`src/rtl/id_ex_stage_if.sv`:
```
`default_nettype none
// ============================================================================
// Module      : id_ex_stage_if
// Description : Signal bundle between the decode stage, the forwarding
//               sources (EX/MEM and MEM/WB) and the ID/EX pipeline register.
//               master : drives the ID fields, flush and forwarding sources,
//                        and observes the stall and EX-stage outputs.
//               slave  : the id_ex_stage block itself.
// Ports       : flush, id_* (decoded instruction), exmem_* / memwb_*
//               (forwarding sources) -> stage; id_stall, ex_* (EX operands
//               and controls), fwd_a_sel / fwd_b_sel <- stage.
// Revision    : 1.0 - initial release
// ============================================================================
interface id_ex_stage_if #(
  parameter int REG_WIDTH       = 32,
  parameter int ALU_OPSEL_WIDTH = 4,
  parameter int RADDR_WIDTH     = 5
);
  logic                       flush;
  logic                       id_valid;
  logic [RADDR_WIDTH-1:0]     id_rs_addr;
  logic [RADDR_WIDTH-1:0]     id_rt_addr;
  logic [RADDR_WIDTH-1:0]     id_rd_addr;
  logic [REG_WIDTH-1:0]       id_rs_data;
  logic [REG_WIDTH-1:0]       id_rt_data;
  logic [REG_WIDTH-1:0]       id_imm;
  logic                       id_use_imm;
  logic [ALU_OPSEL_WIDTH-1:0] id_alu_opsel;
  logic                       id_reg_write;
  logic                       id_mem_read;
  logic                       exmem_reg_write;
  logic [RADDR_WIDTH-1:0]     exmem_rd;
  logic [REG_WIDTH-1:0]       exmem_result;
  logic                       memwb_reg_write;
  logic [RADDR_WIDTH-1:0]     memwb_rd;
  logic [REG_WIDTH-1:0]       memwb_result;
  logic                       id_stall;
  logic                       ex_valid;
  logic [REG_WIDTH-1:0]       ex_op_a;
  logic [REG_WIDTH-1:0]       ex_op_b;
  logic [ALU_OPSEL_WIDTH-1:0] ex_alu_opsel;
  logic [RADDR_WIDTH-1:0]     ex_rd_addr;
  logic                       ex_reg_write;
  logic                       ex_mem_read;
  logic [1:0]                 fwd_a_sel;
  logic [1:0]                 fwd_b_sel;

  modport master (
    output flush, id_valid, id_rs_addr, id_rt_addr, id_rd_addr,
           id_rs_data, id_rt_data, id_imm, id_use_imm, id_alu_opsel,
           id_reg_write, id_mem_read,
           exmem_reg_write, exmem_rd, exmem_result,
           memwb_reg_write, memwb_rd, memwb_result,
    input  id_stall, ex_valid, ex_op_a, ex_op_b, ex_alu_opsel,
           ex_rd_addr, ex_reg_write, ex_mem_read, fwd_a_sel, fwd_b_sel
  );

  modport slave (
    input  flush, id_valid, id_rs_addr, id_rt_addr, id_rd_addr,
           id_rs_data, id_rt_data, id_imm, id_use_imm, id_alu_opsel,
           id_reg_write, id_mem_read,
           exmem_reg_write, exmem_rd, exmem_result,
           memwb_reg_write, memwb_rd, memwb_result,
    output id_stall, ex_valid, ex_op_a, ex_op_b, ex_alu_opsel,
           ex_rd_addr, ex_reg_write, ex_mem_read, fwd_a_sel, fwd_b_sel
  );
endinterface
`default_nettype wire

```
`src/rtl/id_ex_stage.sv`:
```
`default_nettype none
// ============================================================================
// Module      : id_ex_stage
// Description : ID/EX pipeline register with load-use hazard detection and
//               operand forwarding from the EX/MEM and MEM/WB stages.
// Ports       : clk    - clock, all state on rising edge
//               rst_n  - asynchronous active-low reset
//               bus    - id_ex_stage_if.slave: ID fields, flush, forwarding
//                        sources in; id_stall, EX operands/controls and
//                        forwarding selects out
// Revision    : 1.0 - initial release
// ============================================================================
module id_ex_stage #(
  parameter int REG_WIDTH       = 32,
  parameter int ALU_OPSEL_WIDTH = 4,
  parameter int RADDR_WIDTH     = 5
) (
  input  wire logic clk,
  input  wire logic rst_n,
  id_ex_stage_if.slave bus
);

  localparam logic [1:0] FWD_REG   = 2'd0;
  localparam logic [1:0] FWD_MEMWB = 2'd1;
  localparam logic [1:0] FWD_EXMEM = 2'd2;

  // Pipeline register contents
  logic                       r_valid;
  logic [RADDR_WIDTH-1:0]     r_rs_addr;
  logic [RADDR_WIDTH-1:0]     r_rt_addr;
  logic [RADDR_WIDTH-1:0]     r_rd_addr;
  logic [REG_WIDTH-1:0]       r_rs_data;
  logic [REG_WIDTH-1:0]       r_rt_data;
  logic [REG_WIDTH-1:0]       r_imm;
  logic                       r_use_imm;
  logic [ALU_OPSEL_WIDTH-1:0] r_alu_opsel;
  logic                       r_reg_write;
  logic                       r_mem_read;

  logic                       w_load_use;
  logic                       w_capture;
  logic [1:0]                 w_fwd_a_sel;
  logic [1:0]                 w_fwd_rt_sel;
  logic [REG_WIDTH-1:0]       w_rt_fwd;

  // A live load in EX whose destination is read by the instruction in ID.
  // rt only counts when ID actually consumes it (not when op_b is the imm).
  assign w_load_use = bus.id_valid & r_valid & r_mem_read
                    & (r_rd_addr != '0)
                    & ((r_rd_addr == bus.id_rs_addr)
                       | ((r_rd_addr == bus.id_rt_addr) & ~bus.id_use_imm));

  // Flush overrides the stall: the ID instruction is being killed anyway.
  assign bus.id_stall = w_load_use & ~bus.flush;

  // Only a real, non-stalled, non-flushed instruction becomes live in EX;
  // every other case loads a bubble with its controls cleared.
  assign w_capture = bus.id_valid & ~w_load_use & ~bus.flush;

  always_ff @(posedge clk or negedge rst_n) begin
    if (!rst_n) begin
      r_valid     <= 1'b0;
      r_rs_addr   <= '0;
      r_rt_addr   <= '0;
      r_rd_addr   <= '0;
      r_rs_data   <= '0;
      r_rt_data   <= '0;
      r_imm       <= '0;
      r_use_imm   <= 1'b0;
      r_alu_opsel <= '0;
      r_reg_write <= 1'b0;
      r_mem_read  <= 1'b0;
    end else begin
      // Data fields load every cycle; they are don't-care inside a bubble.
      r_valid     <= w_capture;
      r_rs_addr   <= bus.id_rs_addr;
      r_rt_addr   <= bus.id_rt_addr;
      r_rd_addr   <= bus.id_rd_addr;
      r_rs_data   <= bus.id_rs_data;
      r_rt_data   <= bus.id_rt_data;
      r_imm       <= bus.id_imm;
      r_use_imm   <= bus.id_use_imm;
      r_alu_opsel <= bus.id_alu_opsel;
      r_reg_write <= bus.id_reg_write & w_capture;
      r_mem_read  <= bus.id_mem_read & w_capture;
    end
  end

  // Forwarding: EX/MEM is the younger result so it wins over MEM/WB.
  // Register 0 is hard-wired and never forwarded.
  always_comb begin
    w_fwd_a_sel = FWD_REG;
    if (bus.exmem_reg_write && (bus.exmem_rd != '0) && (bus.exmem_rd == r_rs_addr))
      w_fwd_a_sel = FWD_EXMEM;
    else if (bus.memwb_reg_write && (bus.memwb_rd != '0) && (bus.memwb_rd == r_rs_addr))
      w_fwd_a_sel = FWD_MEMWB;

    w_fwd_rt_sel = FWD_REG;
    if (bus.exmem_reg_write && (bus.exmem_rd != '0) && (bus.exmem_rd == r_rt_addr))
      w_fwd_rt_sel = FWD_EXMEM;
    else if (bus.memwb_reg_write && (bus.memwb_rd != '0) && (bus.memwb_rd == r_rt_addr))
      w_fwd_rt_sel = FWD_MEMWB;
  end

  always_comb begin
    case (w_fwd_a_sel)
      FWD_EXMEM: bus.ex_op_a = bus.exmem_result;
      FWD_MEMWB: bus.ex_op_a = bus.memwb_result;
      default:   bus.ex_op_a = r_rs_data;
    endcase

    case (w_fwd_rt_sel)
      FWD_EXMEM: w_rt_fwd = bus.exmem_result;
      FWD_MEMWB: w_rt_fwd = bus.memwb_result;
      default:   w_rt_fwd = r_rt_data;
    endcase
  end

  assign bus.ex_op_b      = r_use_imm ? r_imm : w_rt_fwd;
  assign bus.fwd_a_sel    = w_fwd_a_sel;
  // With an immediate operand rt is not used, so report no forwarding on B.
  assign bus.fwd_b_sel    = r_use_imm ? FWD_REG : w_fwd_rt_sel;

  assign bus.ex_valid     = r_valid;
  assign bus.ex_alu_opsel = r_alu_opsel;
  assign bus.ex_rd_addr   = r_rd_addr;
  assign bus.ex_reg_write = r_reg_write & r_valid;
  assign bus.ex_mem_read  = r_mem_read & r_valid;

endmodule
`default_nettype wire

```
`src/flat_wrapper.sv`:
```
// flat-port wrapper written by rule: the top's interface ports become plain ports
module id_ex_stage_flat 
#(
  parameter int REG_WIDTH       = 32,
  parameter int ALU_OPSEL_WIDTH = 4,
  parameter int RADDR_WIDTH     = 5
)
  (clk, rst_n, bus_flush, bus_id_valid, bus_id_rs_addr, bus_id_rt_addr, bus_id_rd_addr, bus_id_rs_data, bus_id_rt_data, bus_id_imm, bus_id_use_imm, bus_id_alu_opsel, bus_id_reg_write, bus_id_mem_read, bus_exmem_reg_write, bus_exmem_rd, bus_exmem_result, bus_memwb_reg_write, bus_memwb_rd, bus_memwb_result, bus_id_stall, bus_ex_valid, bus_ex_op_a, bus_ex_op_b, bus_ex_alu_opsel, bus_ex_rd_addr, bus_ex_reg_write, bus_ex_mem_read, bus_fwd_a_sel, bus_fwd_b_sel);
  id_ex_stage_if #(.REG_WIDTH(REG_WIDTH), .ALU_OPSEL_WIDTH(ALU_OPSEL_WIDTH), .RADDR_WIDTH(RADDR_WIDTH)) bus_i ();
  input  wire logic clk;
  input  wire logic rst_n;
  input wire logic [$bits(bus_i.flush)-1:0] bus_flush;
  input wire logic [$bits(bus_i.id_valid)-1:0] bus_id_valid;
  input wire logic [$bits(bus_i.id_rs_addr)-1:0] bus_id_rs_addr;
  input wire logic [$bits(bus_i.id_rt_addr)-1:0] bus_id_rt_addr;
  input wire logic [$bits(bus_i.id_rd_addr)-1:0] bus_id_rd_addr;
  input wire logic [$bits(bus_i.id_rs_data)-1:0] bus_id_rs_data;
  input wire logic [$bits(bus_i.id_rt_data)-1:0] bus_id_rt_data;
  input wire logic [$bits(bus_i.id_imm)-1:0] bus_id_imm;
  input wire logic [$bits(bus_i.id_use_imm)-1:0] bus_id_use_imm;
  input wire logic [$bits(bus_i.id_alu_opsel)-1:0] bus_id_alu_opsel;
  input wire logic [$bits(bus_i.id_reg_write)-1:0] bus_id_reg_write;
  input wire logic [$bits(bus_i.id_mem_read)-1:0] bus_id_mem_read;
  input wire logic [$bits(bus_i.exmem_reg_write)-1:0] bus_exmem_reg_write;
  input wire logic [$bits(bus_i.exmem_rd)-1:0] bus_exmem_rd;
  input wire logic [$bits(bus_i.exmem_result)-1:0] bus_exmem_result;
  input wire logic [$bits(bus_i.memwb_reg_write)-1:0] bus_memwb_reg_write;
  input wire logic [$bits(bus_i.memwb_rd)-1:0] bus_memwb_rd;
  input wire logic [$bits(bus_i.memwb_result)-1:0] bus_memwb_result;
  output wire logic [$bits(bus_i.id_stall)-1:0] bus_id_stall;
  output wire logic [$bits(bus_i.ex_valid)-1:0] bus_ex_valid;
  output wire logic [$bits(bus_i.ex_op_a)-1:0] bus_ex_op_a;
  output wire logic [$bits(bus_i.ex_op_b)-1:0] bus_ex_op_b;
  output wire logic [$bits(bus_i.ex_alu_opsel)-1:0] bus_ex_alu_opsel;
  output wire logic [$bits(bus_i.ex_rd_addr)-1:0] bus_ex_rd_addr;
  output wire logic [$bits(bus_i.ex_reg_write)-1:0] bus_ex_reg_write;
  output wire logic [$bits(bus_i.ex_mem_read)-1:0] bus_ex_mem_read;
  output wire logic [$bits(bus_i.fwd_a_sel)-1:0] bus_fwd_a_sel;
  output wire logic [$bits(bus_i.fwd_b_sel)-1:0] bus_fwd_b_sel;
  assign bus_i.flush = bus_flush;
  assign bus_i.id_valid = bus_id_valid;
  assign bus_i.id_rs_addr = bus_id_rs_addr;
  assign bus_i.id_rt_addr = bus_id_rt_addr;
  assign bus_i.id_rd_addr = bus_id_rd_addr;
  assign bus_i.id_rs_data = bus_id_rs_data;
  assign bus_i.id_rt_data = bus_id_rt_data;
  assign bus_i.id_imm = bus_id_imm;
  assign bus_i.id_use_imm = bus_id_use_imm;
  assign bus_i.id_alu_opsel = bus_id_alu_opsel;
  assign bus_i.id_reg_write = bus_id_reg_write;
  assign bus_i.id_mem_read = bus_id_mem_read;
  assign bus_i.exmem_reg_write = bus_exmem_reg_write;
  assign bus_i.exmem_rd = bus_exmem_rd;
  assign bus_i.exmem_result = bus_exmem_result;
  assign bus_i.memwb_reg_write = bus_memwb_reg_write;
  assign bus_i.memwb_rd = bus_memwb_rd;
  assign bus_i.memwb_result = bus_memwb_result;
  assign bus_id_stall = bus_i.id_stall;
  assign bus_ex_valid = bus_i.ex_valid;
  assign bus_ex_op_a = bus_i.ex_op_a;
  assign bus_ex_op_b = bus_i.ex_op_b;
  assign bus_ex_alu_opsel = bus_i.ex_alu_opsel;
  assign bus_ex_rd_addr = bus_i.ex_rd_addr;
  assign bus_ex_reg_write = bus_i.ex_reg_write;
  assign bus_ex_mem_read = bus_i.ex_mem_read;
  assign bus_fwd_a_sel = bus_i.fwd_a_sel;
  assign bus_fwd_b_sel = bus_i.fwd_b_sel;
  id_ex_stage #(.REG_WIDTH(REG_WIDTH), .ALU_OPSEL_WIDTH(ALU_OPSEL_WIDTH), .RADDR_WIDTH(RADDR_WIDTH)) u_core (.clk(clk), .rst_n(rst_n), .bus(bus_i));
endmodule
```
`config.mk`:
```
export PLATFORM = asap7
export DESIGN_NAME = id_ex_stage_flat
export DESIGN_NICKNAME = d
export VERILOG_FILES = /design/src/rtl/id_ex_stage_if.sv /design/src/rtl/id_ex_stage.sv /design/src/flat_wrapper.sv
export SDC_FILE = /design/constraint.sdc
export NUM_CORES = 1
export LEC_CHECK = 0
export ABC_CLOCK_PERIOD_IN_PS = 510
export BUFFER_PORTS_ARGS = -buffer_cell BUFx2_ASAP7_75t_R
export CORE_ASPECT_RATIO = 1.4
export CORE_UTILIZATION = 50
export CORNER = BC
export DETAILED_ROUTE_END_ITERATION = 6
export PLACE_DENSITY = 0.89
export SLEW_MARGIN = 15
export SYNTH_ARGS = -nofsm -noshare
export SYNTH_HDL_FRONTEND = slang
export SYNTH_SLANG_ARGS = --single-unit
```
`constraint.sdc`:
```
# times in ps, capacitances in fF
create_clock -name clk -period 510 [get_ports clk]
set_input_delay 102 -clock clk [delete_from_list [all_inputs] [get_ports clk]]
set_output_delay 102 -clock clk [all_outputs]
set_load 5 [all_outputs]
```
Yosys cells after proc, flatten, opt, wreduce, memory -nomap -nowiden
Index checks and enable logic that the tools add are counted.
{"block": "op_classes", "addsub": 0, "mul": 0, "muxes": 8, "n_eq_ne": 10, "bitwise_logic": 16, "reduce_logical": 9, "div": 0, "order_cmp": 0, "shift": 0}
{"op": "32-bit case mux with 2 select lines", "n": 2}
{"op": "32-bit two-way mux", "n": 1}
{"op": "5-bit equality test", "n": 6}
{"op": "5-bit nonzero test", "n": 3}
{"op": "1-bit AND", "n": 12}
{"op": "1-bit logical AND", "n": 6}
{"op": "2-bit two-way mux", "n": 3}
{"op": "2-bit by 1-bit equality test with 1-bit output (second input constant)", "n": 2}
{"op": "2-bit equality test (second input constant)", "n": 2}
{"op": "1-bit NOT", "n": 3}
{"op": "1-bit two-way mux", "n": 2}
{"op": "1-bit OR", "n": 1}
{"block": "word_totals", "wordCells": 54, "ff_bits": 119, "latchBits": 0, "mem_bits_ro": 0, "output_inout_bits": 81, "in_bits": 198, "mem_bits_rw": 0, "n_memories": 0}

Depth between registers and ports, before layout
Gate-level depths: netlist of the first run.
{"block": "logic_depth", "depth_word": 8, "depth_mapped": 7, "ltp_nobuf": 5}

Least setup slack after synthesis of the first run
Ideal clock, no wire load.
{"block": "synth_path", "kind": "input-to-output", "start": "input bus_exmem_rd[1]", "end": "output bus_ex_op_b[24]", "stages": 7, "arrival_ps": 253.4, "path_buffers": 2, "slack_ps": 154.6, "path_cell_list": "XNOR2x1 OR3x1 OR4x2 BUFx4f BUFx3 OAI22x1 AO221x1"}
{"block": "synth_between", "elab_chain_len": 7, "word_cells_on_any_way": 9, "cone_classes": "eq/ne (3); mux (3); reduce/logical (3)"}
{"item": "start: declaration", "line_no": "flat_wrapper.sv:25", "source": "input wire logic [$bits(bus_i.exmem_rd)-1:0] bus_exmem_rd;"}
{"item": "5-bit nonzero test", "line_no": "id_ex_stage.sv:99", "source": "if (bus.exmem_reg_write && (bus.exmem_rd != '0) && (bus.exmem_rd == r_rt_addr))"}
{"item": "1-bit logical AND", "line_no": "id_ex_stage.sv:99"}
{"item": "1-bit logical AND (*)", "line_no": "id_ex_stage.sv:99"}
{"item": "2-bit two-way mux (*)", "line_no": "id_ex_stage.sv:99"}
{"item": "2-bit by 1-bit equality test with 1-bit output or 2-bit equality test (tied branches)", "line_no": "id_ex_stage.sv:112", "source": "case (w_fwd_rt_sel)"}
{"item": "32-bit case mux with 2 select lines (*)", "line_no": "id_ex_stage.sv:112"}
{"item": "32-bit two-way mux (*)", "line_no": "id_ex_stage.sv:119", "source": "assign bus.ex_op_b = r_use_imm ? r_imm : w_rt_fwd;"}
{"item": "end: declaration", "line_no": "flat_wrapper.sv:33", "source": "output wire logic [$bits(bus_i.ex_op_b)-1:0] bus_ex_op_b;"}
Mark *: on every way between the ends. The rest lies on a longest branch, timed or not.

Worst setup path in the final report of the first run
{"block": "layout_path", "start": "input bus_memwb_rd[4]", "end": "output bus_ex_op_a[17]"}
{"block": "layout_between", "elab_chain_len": 7, "word_cells_on_any_way": 9, "cone_classes": "eq/ne (3); mux (3); reduce/logical (3)"}
{"item": "start: declaration", "line_no": "flat_wrapper.sv:28", "source": "input wire logic [$bits(bus_i.memwb_rd)-1:0] bus_memwb_rd;"}
{"item": "5-bit nonzero test", "line_no": "id_ex_stage.sv:95", "source": "else if (bus.memwb_reg_write && (bus.memwb_rd != '0) && (bus.memwb_rd == r_rs_addr))"}
{"item": "1-bit logical AND", "line_no": "id_ex_stage.sv:95"}
{"item": "1-bit logical AND (*)", "line_no": "id_ex_stage.sv:95"}
{"item": "1-bit two-way mux (*)", "line_no": "id_ex_stage.sv:95"}
{"item": "2-bit two-way mux (*)", "line_no": "id_ex_stage.sv:93", "source": "if (bus.exmem_reg_write && (bus.exmem_rd != '0) && (bus.exmem_rd == r_rs_addr))"}
{"item": "2-bit by 1-bit equality test with 1-bit output or 2-bit equality test (tied branches)", "line_no": "id_ex_stage.sv:106", "source": "case (w_fwd_a_sel)"}
{"item": "32-bit case mux with 2 select lines (*)", "line_no": "id_ex_stage.sv:106"}
{"item": "end: declaration", "line_no": "flat_wrapper.sv:32", "source": "output wire logic [$bits(bus_i.ex_op_a)-1:0] bus_ex_op_a;"}
Marks and branches as above.

==> results.cfg, run 1 <==
[cells_and_area]
fin_nets = 1094
diodes = 0
multi_input_area_um2 = 31.1
fill_cells = 775
register_area_um2 = 45.1
drive_gt1_frac = 0.465
fin_util = 0.701
syn_to_final_growth_pct = 38.4

[sta]
rsz0062_at_grt = no
setup_viol = 0
fin_skew_ps = 3.28
slew_headroom = 0.222
max_freq_mhz = 2260
finalHoldViolCount = 0
layout_min_cycle_time_ps = 442
slew_viol_final = 0
worstMarginPinSlew_ps = 249
tns_ps = 0
post-route-period-util = 0.866

[clock_tree]
clkTransAtPathRegs_ps = 13
tritoncts = built
clk_latency_ps = 62
cts-root-buf = BUFx4
hold_buffers = 0
clock-sinks = 119
ctsResizeCount = 0
clock_path_buffers = 2
postCtsSetupBuffers = 0
numCtsBuffers = 17
htreeDepth = 4

[placed_design]
portBuffers = 278
place_hpwl_um = 1770
gp_congestion = 0.584

[worst_setup_path]
critical_path_class = input pin to output port
crit_fanout = 33
crit_path_top_delay_cell = NOR2x2
cpMostUsedCell = BUFx2
critPathTopFamily = simple AND/OR/NAND/NOR gates
start_kind = input pin
cp_slowest_stage_delay_ps = 55
crit_path_end_kind = output port
crit_buf_inv = 2
arrival_ps = 340
crit_chain = BUFx2, OR5x1, NAND2x2, NOR2x2, OA211x2, AO21x2, BUFx2
crit_required_ps = 408

[synthesis]
yosysMostFrequentCell = DFFASRHQNx1
synth_xor_area_frac = 0.0578
ys_ff_latch = 119
synth_flop_cell = DFFASRHQNx1
yosysWarnings = 1
synth_area_leader_cell = DFFASRHQNx1
yosys.cell_types.count = 32
async_flop_share = 1.00
synth-adder-area-share = 0
avgSynthCellArea_um2 = 0.165
synth_compound_area_frac = 0.204
synthSimpleGateAreaFrac = 0.112
synth_comb_area_leader = compound AO/OA/AOI/OAI gates
postSynthCellCount = 504
synthTopCellsByArea = DFFASRHQNx1, OA211x2, AO221x1
syn_area_um2 = 83.2
ys_top_cells_by_count = DFFASRHQNx1, INVx1, OA211x2
ys_seq_area_frac = 0.542
synth_top_area_frac = 0.542

[grt]
grt_max_degree = 72
grt_pass1_vias = 6804
grt_pass1_wl_um = 3400
grt_overflow = 0
grt_use_total = 0.124

[floorplanning]
io_pins = 279
die_w_um = 12.9
floorplan.initialDensity = 0.507
rows = 56
dieHeight_um = 17.3
dieArea_um2 = 223
core_um2 = 164

[pwr]
p_comb_frac = 0.207
switching_share = 0.308
ir_drop_uv = 3470
powerDensity_nw_per_um2 = 7710
power_frac_seq = 0.343
p_sw_mw = 0.273
pwr-share-clk = 0.450
power_leakage_nw = 52.2
p_int_mw = 0.614

[min_path]
hp-class = input pin to flip-flop

[drt]
routed_wl_um = 2270
ant_nets = 0
wl_per_cell_um = 2.22
drt-vias-per-instance = 6.52
drt_iter0_drc = 189
drc = 0
first_pass_iters = 4
num_vias = 6660

[job]
max_cap_violations = 0

[run_status]
outcome = finished, final reports clean
cell type report:
type | count | area share
sequential | 119 | 0.392
multi-input combinational | 265 | 0.270
timing repair buffer | 289 | 0.186
tie | 119 | 0.0452
clock buffer | 20 | 0.0348
inverter | 85 | 0.0323
tap | 112 | 0.0284
clock inverter | 12 | 0.0113
cells in the final DEF (no fill, tap or decap), types with 5 or more instances in the layout:
cell,synthesis,final
AO21x1,5,5
AO21x2,28,28
AO221x1,26,26
BUFx10,0,16
BUFx2,18,278
BUFx3,5,8
DFFASRHQNx1,119,119
INVx1,85,85
NAND2x1,35,35
OA211x2,39,39
OA21x2,7,7
OAI21x1,6,6
OAI22x1,26,26
OR3x1,36,36
OR4x1,7,7
OR5x1,5,5
TIEHIx1,1,119
XNOR2x1,11,11
XNOR2x2,16,16
layer usage:
metal / vias up / global-route usage / wire length, um / share of wire
M1: 2380 / - / - / -
M2: 3438 / 0.198 / 553 / 0.24
M3: 630 / 0.267 / 1150 / 0.51
M4: 204 / 0.0638 / 322 / 0.14
M5: 4 / 0.0788 / 241 / 0.11
M6: 4 / 0 / 0 / 0
M7: - / 0 / 0 / 0
worst reg2reg max path, stage by stage (launching register included):
cell and delay, ps:
DFFASRHQNx1 52, XNOR2x2 29, OR4x1 26, OA21x2 21, OA211x2 27, AND2x2 16
per-stage QoR:
step | worst slack (ps) | power, mW | area [um2] | hold WS (ps) | instances
final | 68.4 | 0.887 | 115 | 37.7 | 1021
after global routing | 63.1 | 0.908 | 115 | 34.9 | 1021
after CTS | 72.3 | 0.889 | 115 | 37.8 | 1021
after detailed placement | 72.4 | 0.493 | 110 | 79.6 | 989
after global placement | 74.6 | 0.491 | 110 | 78.4 | 989
after floorplan | 155 | 0.419 | 88.3 | 85.1 | 622
power groups by stage:
stage | Clock [mW] | Combinational [mW] | Sequential [mW]
floorplan | 0 | 0.111 | 0.308
global placement | 0 | 0.181 | 0.310
detailed placement | 0 | 0.183 | 0.310
CTS | 0.401 | 0.183 | 0.305
global route | 0.412 | 0.190 | 0.306
finish | 0.399 | 0.183 | 0.305
state kept, by name (all words and copies together), names as in the netlist:
name	count
u_core.bus.ex_valid	1
u_core.bus.ex_rd_addr	5
u_core.r_imm	32
u_core.r_mem_read	1
u_core.r_rt_data	32
u_core.r_rs_addr	5
u_core.r_rt_addr	5
u_core.r_reg_write	1
u_core.bus.ex_alu_opsel	4
u_core.r_rs_data	32
u_core.r_use_imm	1
final timing paths:
check	endpoint	cells after the start	startpoint	slack [ps]
max	bus_ex_op_a[17]	7	bus_memwb_rd[4]	68
min	u_core.r_rt_data[7]$_DFF_PN0_	1	bus_id_rt_data[7]	38
max reg2reg	u_core.r_mem_read$_DFF_PN0_	5	u_core.bus.ex_rd_addr[1]$_DFF_PN0_	334
min reg2reg	u_core.bus.ex_valid$_DFF_PN0_	2	u_core.r_mem_read$_DFF_PN0_	78
max in group asynchronous	u_core.r_imm[15]$_DFF_PN0_	2	rst_n	310
min in group asynchronous	u_core.r_rt_data[7]$_DFF_PN0_	1	rst_n	79
cells by family (layout without fill, tap and decap cells):
logic type | after synthesis | in the layout
AO/OA/AOI/OAI | 138 | 138
AND/OR/NAND/NOR | 98 | 98
other | 1 | 119
XOR/XNOR | 29 | 29
flip-flops | 119 | 119
buffers and inverters | 119 | 406
Note: power is estimated with default switching activity, not from simulation.
==> inputs of run 2 (changes only) <==
--- a/config.mk
+++ b/config.mk
@@ -11,6 +11,7 @@
 export CORE_UTILIZATION = 50
 export CORNER = BC
 export DETAILED_ROUTE_END_ITERATION = 6
+export GPL_TIMING_DRIVEN = 0
 export PLACE_DENSITY = 0.89
 export SLEW_MARGIN = 15
 export SYNTH_ARGS = -nofsm -noshare
==> run 2 against run 1 <==
  * Utilization is 1.6 points higher
  * Non-clock buffer count up 25
  * Flip-flop and latch count is the same
  * Fmax up 9.0%
  * Clock power is 4% lower
  * Clock skew down 0.33 ps
==> results.cfg, run 2 (same netlist as run 1, synthesis figures left out) <==
[run_status]
outcome = finished, final reports clean

[clock_tree]
clk_latency_ps = 61
cts-root-buf = BUFx4
hold_buffers = 0
postCtsSetupBuffers = 0
ctsResizeCount = 0
tritoncts = built
htreeDepth = 4
clock-sinks = 119
numCtsBuffers = 17
clock_path_buffers = 2
clkTransAtPathRegs_ps = 13

[drt]
drc = 0
drt_iter0_drc = 137
drt-vias-per-instance = 6.39
wl_m4_um = 310
ant_nets = 0
first_pass_iters = 4
num_vias = 6689
wl_m3_um = 1140
routed_wl_um = 2290
wl_m2_um = 622
wl_per_cell_um = 2.19

[cells_and_area]
reg_top3 = u_core.r_imm (32), u_core.r_rs_data (32), u_core.r_rt_data (32)
final_cell_mix = BUFx2, DFFASRHQNx1, TIEHIx1, INVx1, OA211x2
fin_nets = 1119
layout_commonest_cell = BUFx2
drive_gt1_frac = 0.480
diodes = 0
fin_util = 0.717
syn_to_final_growth_pct = 41.4

[worst_setup_path]
r2r_cells = 6
crit_required_ps = 408
start_kind = input pin
timing.rr.start = u_core.bus.ex_rd_addr[2]$_DFF_PN0_
critical_path_class = input pin to output port
crit_fanout = 10
crit_path_end_kind = output port
cp-startpoint = bus_memwb_rd[4]
reg2reg_setup_slack_ps = 324
arrival_ps = 303
timing.rr.end = u_core.r_mem_read$_DFF_PN0_

[sta]
max_freq_mhz = 2470
post-route-period-util = 0.794
worstMarginPinSlew_ps = 87.9
fin_skew_ps = 2.96
slew_headroom = 0.725
tns_ps = 0
finalHoldViolCount = 0
slew_viol_final = 0
layout_min_cycle_time_ps = 405
rsz0062_at_grt = no
setup_viol = 0

[grt]
grt_pass1_wl_um = 3440
grt_overflow = 0
grt_use_total = 0.126
grt_pass1_vias = 6707
grt_max_degree = 44

[min_path]
holdPathStages = 1
hp-class = input pin to flip-flop
min_to = u_core.r_rs_data[17]$_DFF_PN0_
hold_start = bus_id_rs_data[17]

[floorplanning]
dieArea_um2 = 223
io_pins = 279
core_um2 = 164
rows = 56
die_w_um = 12.9
floorplan.initialDensity = 0.507
dieHeight_um = 17.3

[placed_design]
gp_congestion = 0.574
place_hpwl_um = 1830
portBuffers = 278

[pwr]
powerDensity_nw_per_um2 = 7460
ir_drop_uv = 4610
power_leakage_nw = 55.1

[job]
max_cap_violations = 0
run 2: changes by cell type in the layout (fill, tap and decap cells not counted), sizes merged:
| cell | before | now |
|---|---|---|
| BUF | 309 | 333 |
| INV | 96 | 97 |
run 2: through the flow:
step                hold slack [ps]  setup slack [ps]  instances  cell area, um2  power, mW
floorplan                      85.1               155        622            88.3      0.419
global placement               90.4               108       1012             112      0.495
detailed placement             90.6               108       1014             113      0.498
CTS                            37.6               107       1046             118      0.879
global route                   34.9              99.7       1046             118      0.899
finish                         38.4               105       1046             118      0.877
run 2: where the power goes:
group / switching (mW) / internal, mW / total, mW
registers: 0.00902 / 0.294 / 0.303
logic: 0.101 / 0.0883 / 0.190
clock network: 0.166 / 0.218 / 0.384
total: 0.276 / 0.601 / 0.877
run 2: worst max-delay path by stage:
stage	endpoint	slack [ps]	cells past startpoint
finish	bus_ex_op_a[3]	105	9
global route	bus_ex_op_b[11]	100	8
CTS	bus_ex_op_a[3]	107	9
floorplan	bus_ex_op_b[24]	155	7
detailed placement	bus_ex_op_a[16]	108	9
global placement	bus_ex_op_a[3]	108	9
run 2: layout make-up:
| type | instances | area [um2] |
|---|---|---|
| plain buffers | 34 | 3.24 |
| well taps | 112 | 3.27 |
| repair buffers | 280 | 20.9 |
| multi-input cells | 265 | 31.1 |
| fillers | 766 | 46.5 |
| inverters | 85 | 3.72 |
| flip-flops and latches | 119 | 45.1 |
| tie cells | 119 | 5.21 |
| clock inverters | 13 | 1.39 |
| clock buffers | 19 | 3.72 |
run 2: critical path: stages:
cell and delay (ps):
BUFx2 16, OR5x1 40, NAND2x2 20, BUFx6f 20, NOR2x2 17, BUFx6f 19, OA211x2 23, AO21x2 19
BUFx2 19
run 2: layer usage:
metal	GRT usage	up-vias
M3	0.266	611
M4	0.0597	194
M7	0	-
M6	0	2
M2	0.220	3448
M5	0.0722	2
M1	-	2432
==> inputs of run 3 (changes only) <==
--- a/config.mk
+++ b/config.mk
@@ -5,14 +5,14 @@
 export SDC_FILE = /design/constraint.sdc
 export NUM_CORES = 1
 export LEC_CHECK = 0
-export ABC_CLOCK_PERIOD_IN_PS = 510
+export ABC_CLOCK_PERIOD_IN_PS = 350
 export BUFFER_PORTS_ARGS = -buffer_cell BUFx2_ASAP7_75t_R
 export CORE_ASPECT_RATIO = 1.4
-export CORE_UTILIZATION = 50
+export CORE_UTILIZATION = 45
 export CORNER = BC
 export DETAILED_ROUTE_END_ITERATION = 6
 export GPL_TIMING_DRIVEN = 0
-export PLACE_DENSITY = 0.89
+export PLACE_DENSITY = 0.85
 export SLEW_MARGIN = 15
 export SYNTH_ARGS = -nofsm -noshare
 export SYNTH_HDL_FRONTEND = slang
==> constraint.sdc (replaced) <==
# times in ps, capacitances in fF
create_clock -name clk -period 350 [get_ports clk]
set_input_delay 70 -clock clk [delete_from_list [all_inputs] [get_ports clk]]
set_output_delay 70 -clock clk [all_outputs]
set_load 5 [all_outputs]
==> run 3 against run 2 <==
  * Global-route usage decreased by 0.76 points
  * Final cell count increased by 1.8%
  * Register-to-register slack got worse by 160 ps
  * Wire length increased by 6.5%
  * Flip-flop and latch count unchanged
  * Hold slack got worse by 32 ps
  * Cell area increased by 4.4%
  * Clock skew increased by 0.88 ps
  * The run now ends with negative setup slack unresolved
  * Non-clock buffer count increased by 13
  * Critical path type is now flip-flop to output port
  * Total power increased by 52%
  * Die area increased by 9.6%
  * Clock power increased by 54%
==> results.cfg, run 3 (same netlist as run 1, synthesis figures left out) <==
[drt]
routed_wl_um = 2440
drt_iter0_drc = 160
first_pass_iters = 4
num_vias = 6853
drc = 0
ant_nets = 0
wl_per_cell_um = 2.29
drt-vias-per-instance = 6.43

[cells_and_area]
fin_nets = 1132
layout_commonest_cell = BUFx2
syn_to_final_growth_pct = 47.6
final_cell_mix = BUFx2, DFFASRHQNx1, TIEHIx1, INVx1, BUFx3
final_area_um2 = 123
fill_cells = 897
drive_gt1_frac = 0.489
fin_util = 0.673
diodes = 0
reg_top3 = u_core.r_imm (32), u_core.r_rs_data (32), u_core.r_rt_data (32)

[floorplanning]
dieArea_um2 = 244
rows = 59
core_um2 = 182
dieHeight_um = 18.1
floorplan.initialDensity = 0.456
die_w_um = 13.5
io_pins = 279

[worst_setup_path]
crit_chain = XNOR2x2, OR5x1, OR2x2, BUFx3, OA211x2, AO21x2, BUFx3
cpMostUsedCell = BUFx3
crit_buf_inv = 2
arrival_ps = 288
critPathTopFamily = simple AND/OR/NAND/NOR gates
critical_path_class = flip-flop to output port
crit_path_top_delay_cell = DFFASRHQNx1
crit_required_ps = 280
crit_path_end_kind = output port
cp_slowest_stage_delay_ps = 50
crit_fanout = 10
start_kind = flip-flop

[min_path]
hp-class = input pin to flip-flop

[sta]
slew_headroom = 0.624
setup_viol = 44
fin_skew_ps = 3.84
worstMarginPinSlew_ps = 120
finalHoldViolCount = 0
slew_viol_final = 0
fin_ws_ps = -7.66
layout_min_cycle_time_ps = 358
tns_ps = -148
hold_ws_ps = 6.33
rsz0062_at_grt = yes
post-route-period-util = 1.02
max_freq_mhz = 2800

[clock_tree]
clock_path_buffers = 2
hold_buffers = 0
cts-root-buf = BUFx4
clk_latency_ps = 61
clkTransAtPathRegs_ps = 13
clock-sinks = 119
tritoncts = built
numCtsBuffers = 17
htreeDepth = 4

[run_status]
violations = negative setup slack
outcome = finished, violations left

[grt]
grt_overflow = 0
grt_max_degree = 49
grt_pass1_wl_um = 3510
grt_pass1_vias = 6765
grt_use_total = 0.118

[placed_design]
placed_area_um2 = 113
gp_congestion = 0.575
portBuffers = 278
place_hpwl_um = 1880

[pwr]
p_total_mw = 1.34
ir_drop_uv = 5590
powerDensity_nw_per_um2 = 10900
power_leakage_nw = 63.0

[job]
max_cap_violations = 0
run 3: cell types whose count changed in the layout (fill, tap and decap cells not counted), moves of 4 or more:
| cell | previous run | this run |
|---|---|---|
| BUFx6f | 7 | 39 |
| BUFx12f | 0 | 4 |
| BUFx2 | 295 | 227 |
| BUFx3 | 6 | 56 |
run 3: where the power goes:
group / switching (mW) / internal (mW)
Sequential: 0.0132 / 0.429
Combinational: 0.154 / 0.151
Clock: 0.230 / 0.361
run 3: final cells by class:
type	instances	area (um2)	share of cell area
tie	119	5.21	0.0424
sequential	119	45.1	0.367
clock inverter	9	0.773	0.00629
timing repair buffer	293	24.8	0.202
inverter	85	3.73	0.0304
multi-input combinational	265	31.3	0.255
tap	118	3.44	0.0280
buffer	34	4.04	0.0329
clock buffer	23	4.39	0.0357
run 3: timing repair:
action                     4_1_cts  5_1_grt
setup buffers                    4        3
cloned                           1        5
resized for setup               96       53
setup endpoints to repair       59       62
pin swaps                       14       25
run 3: routing by layer:
layer / wire length, um / track usage / part of all wire / up-vias
M1: - / - / - / 2455
M2: 670 / 0.207 / 0.27 / 3590
M3: 1240 / 0.251 / 0.51 / 605
M4: 298 / 0.0555 / 0.12 / 189
M5: 236 / 0.0680 / 0.097 / 8
M6: 0 / 0 / 0 / 6
M7: 0 / 0 / 0 / -
run 3: per-stage QoR:
step           instances  worst slack [ps]
2_1_floorplan        622              58.6
3_3_place_gp        1018              11.8
3_5_place_dp        1020              12.3
4_1_cts             1057             -6.31
5_1_grt             1065             -13.9
6_report            1065             -7.66
run 3: worst paths after layout:
check,start,endpoint,slack (ps),depth (start not counted)
min,bus_id_rt_data[10],u_core.r_rt_data[10]$_DFF_PN0_,6,1
max,u_core.r_rs_addr[1]$_DFF_PN0_,bus_ex_op_a[14],-8,7
min reg2reg,u_core.r_mem_read$_DFF_PN0_,u_core.bus.ex_valid$_DFF_PN0_,89,3
max reg2reg,u_core.bus.ex_rd_addr[4]$_DFF_PN0_,u_core.r_mem_read$_DFF_PN0_,163,6
max in group asynchronous,rst_n,u_core.r_rs_data[30]$_DFF_PN0_,264,2
min in group asynchronous,rst_n,u_core.r_rt_data[7]$_DFF_PN0_,12,1
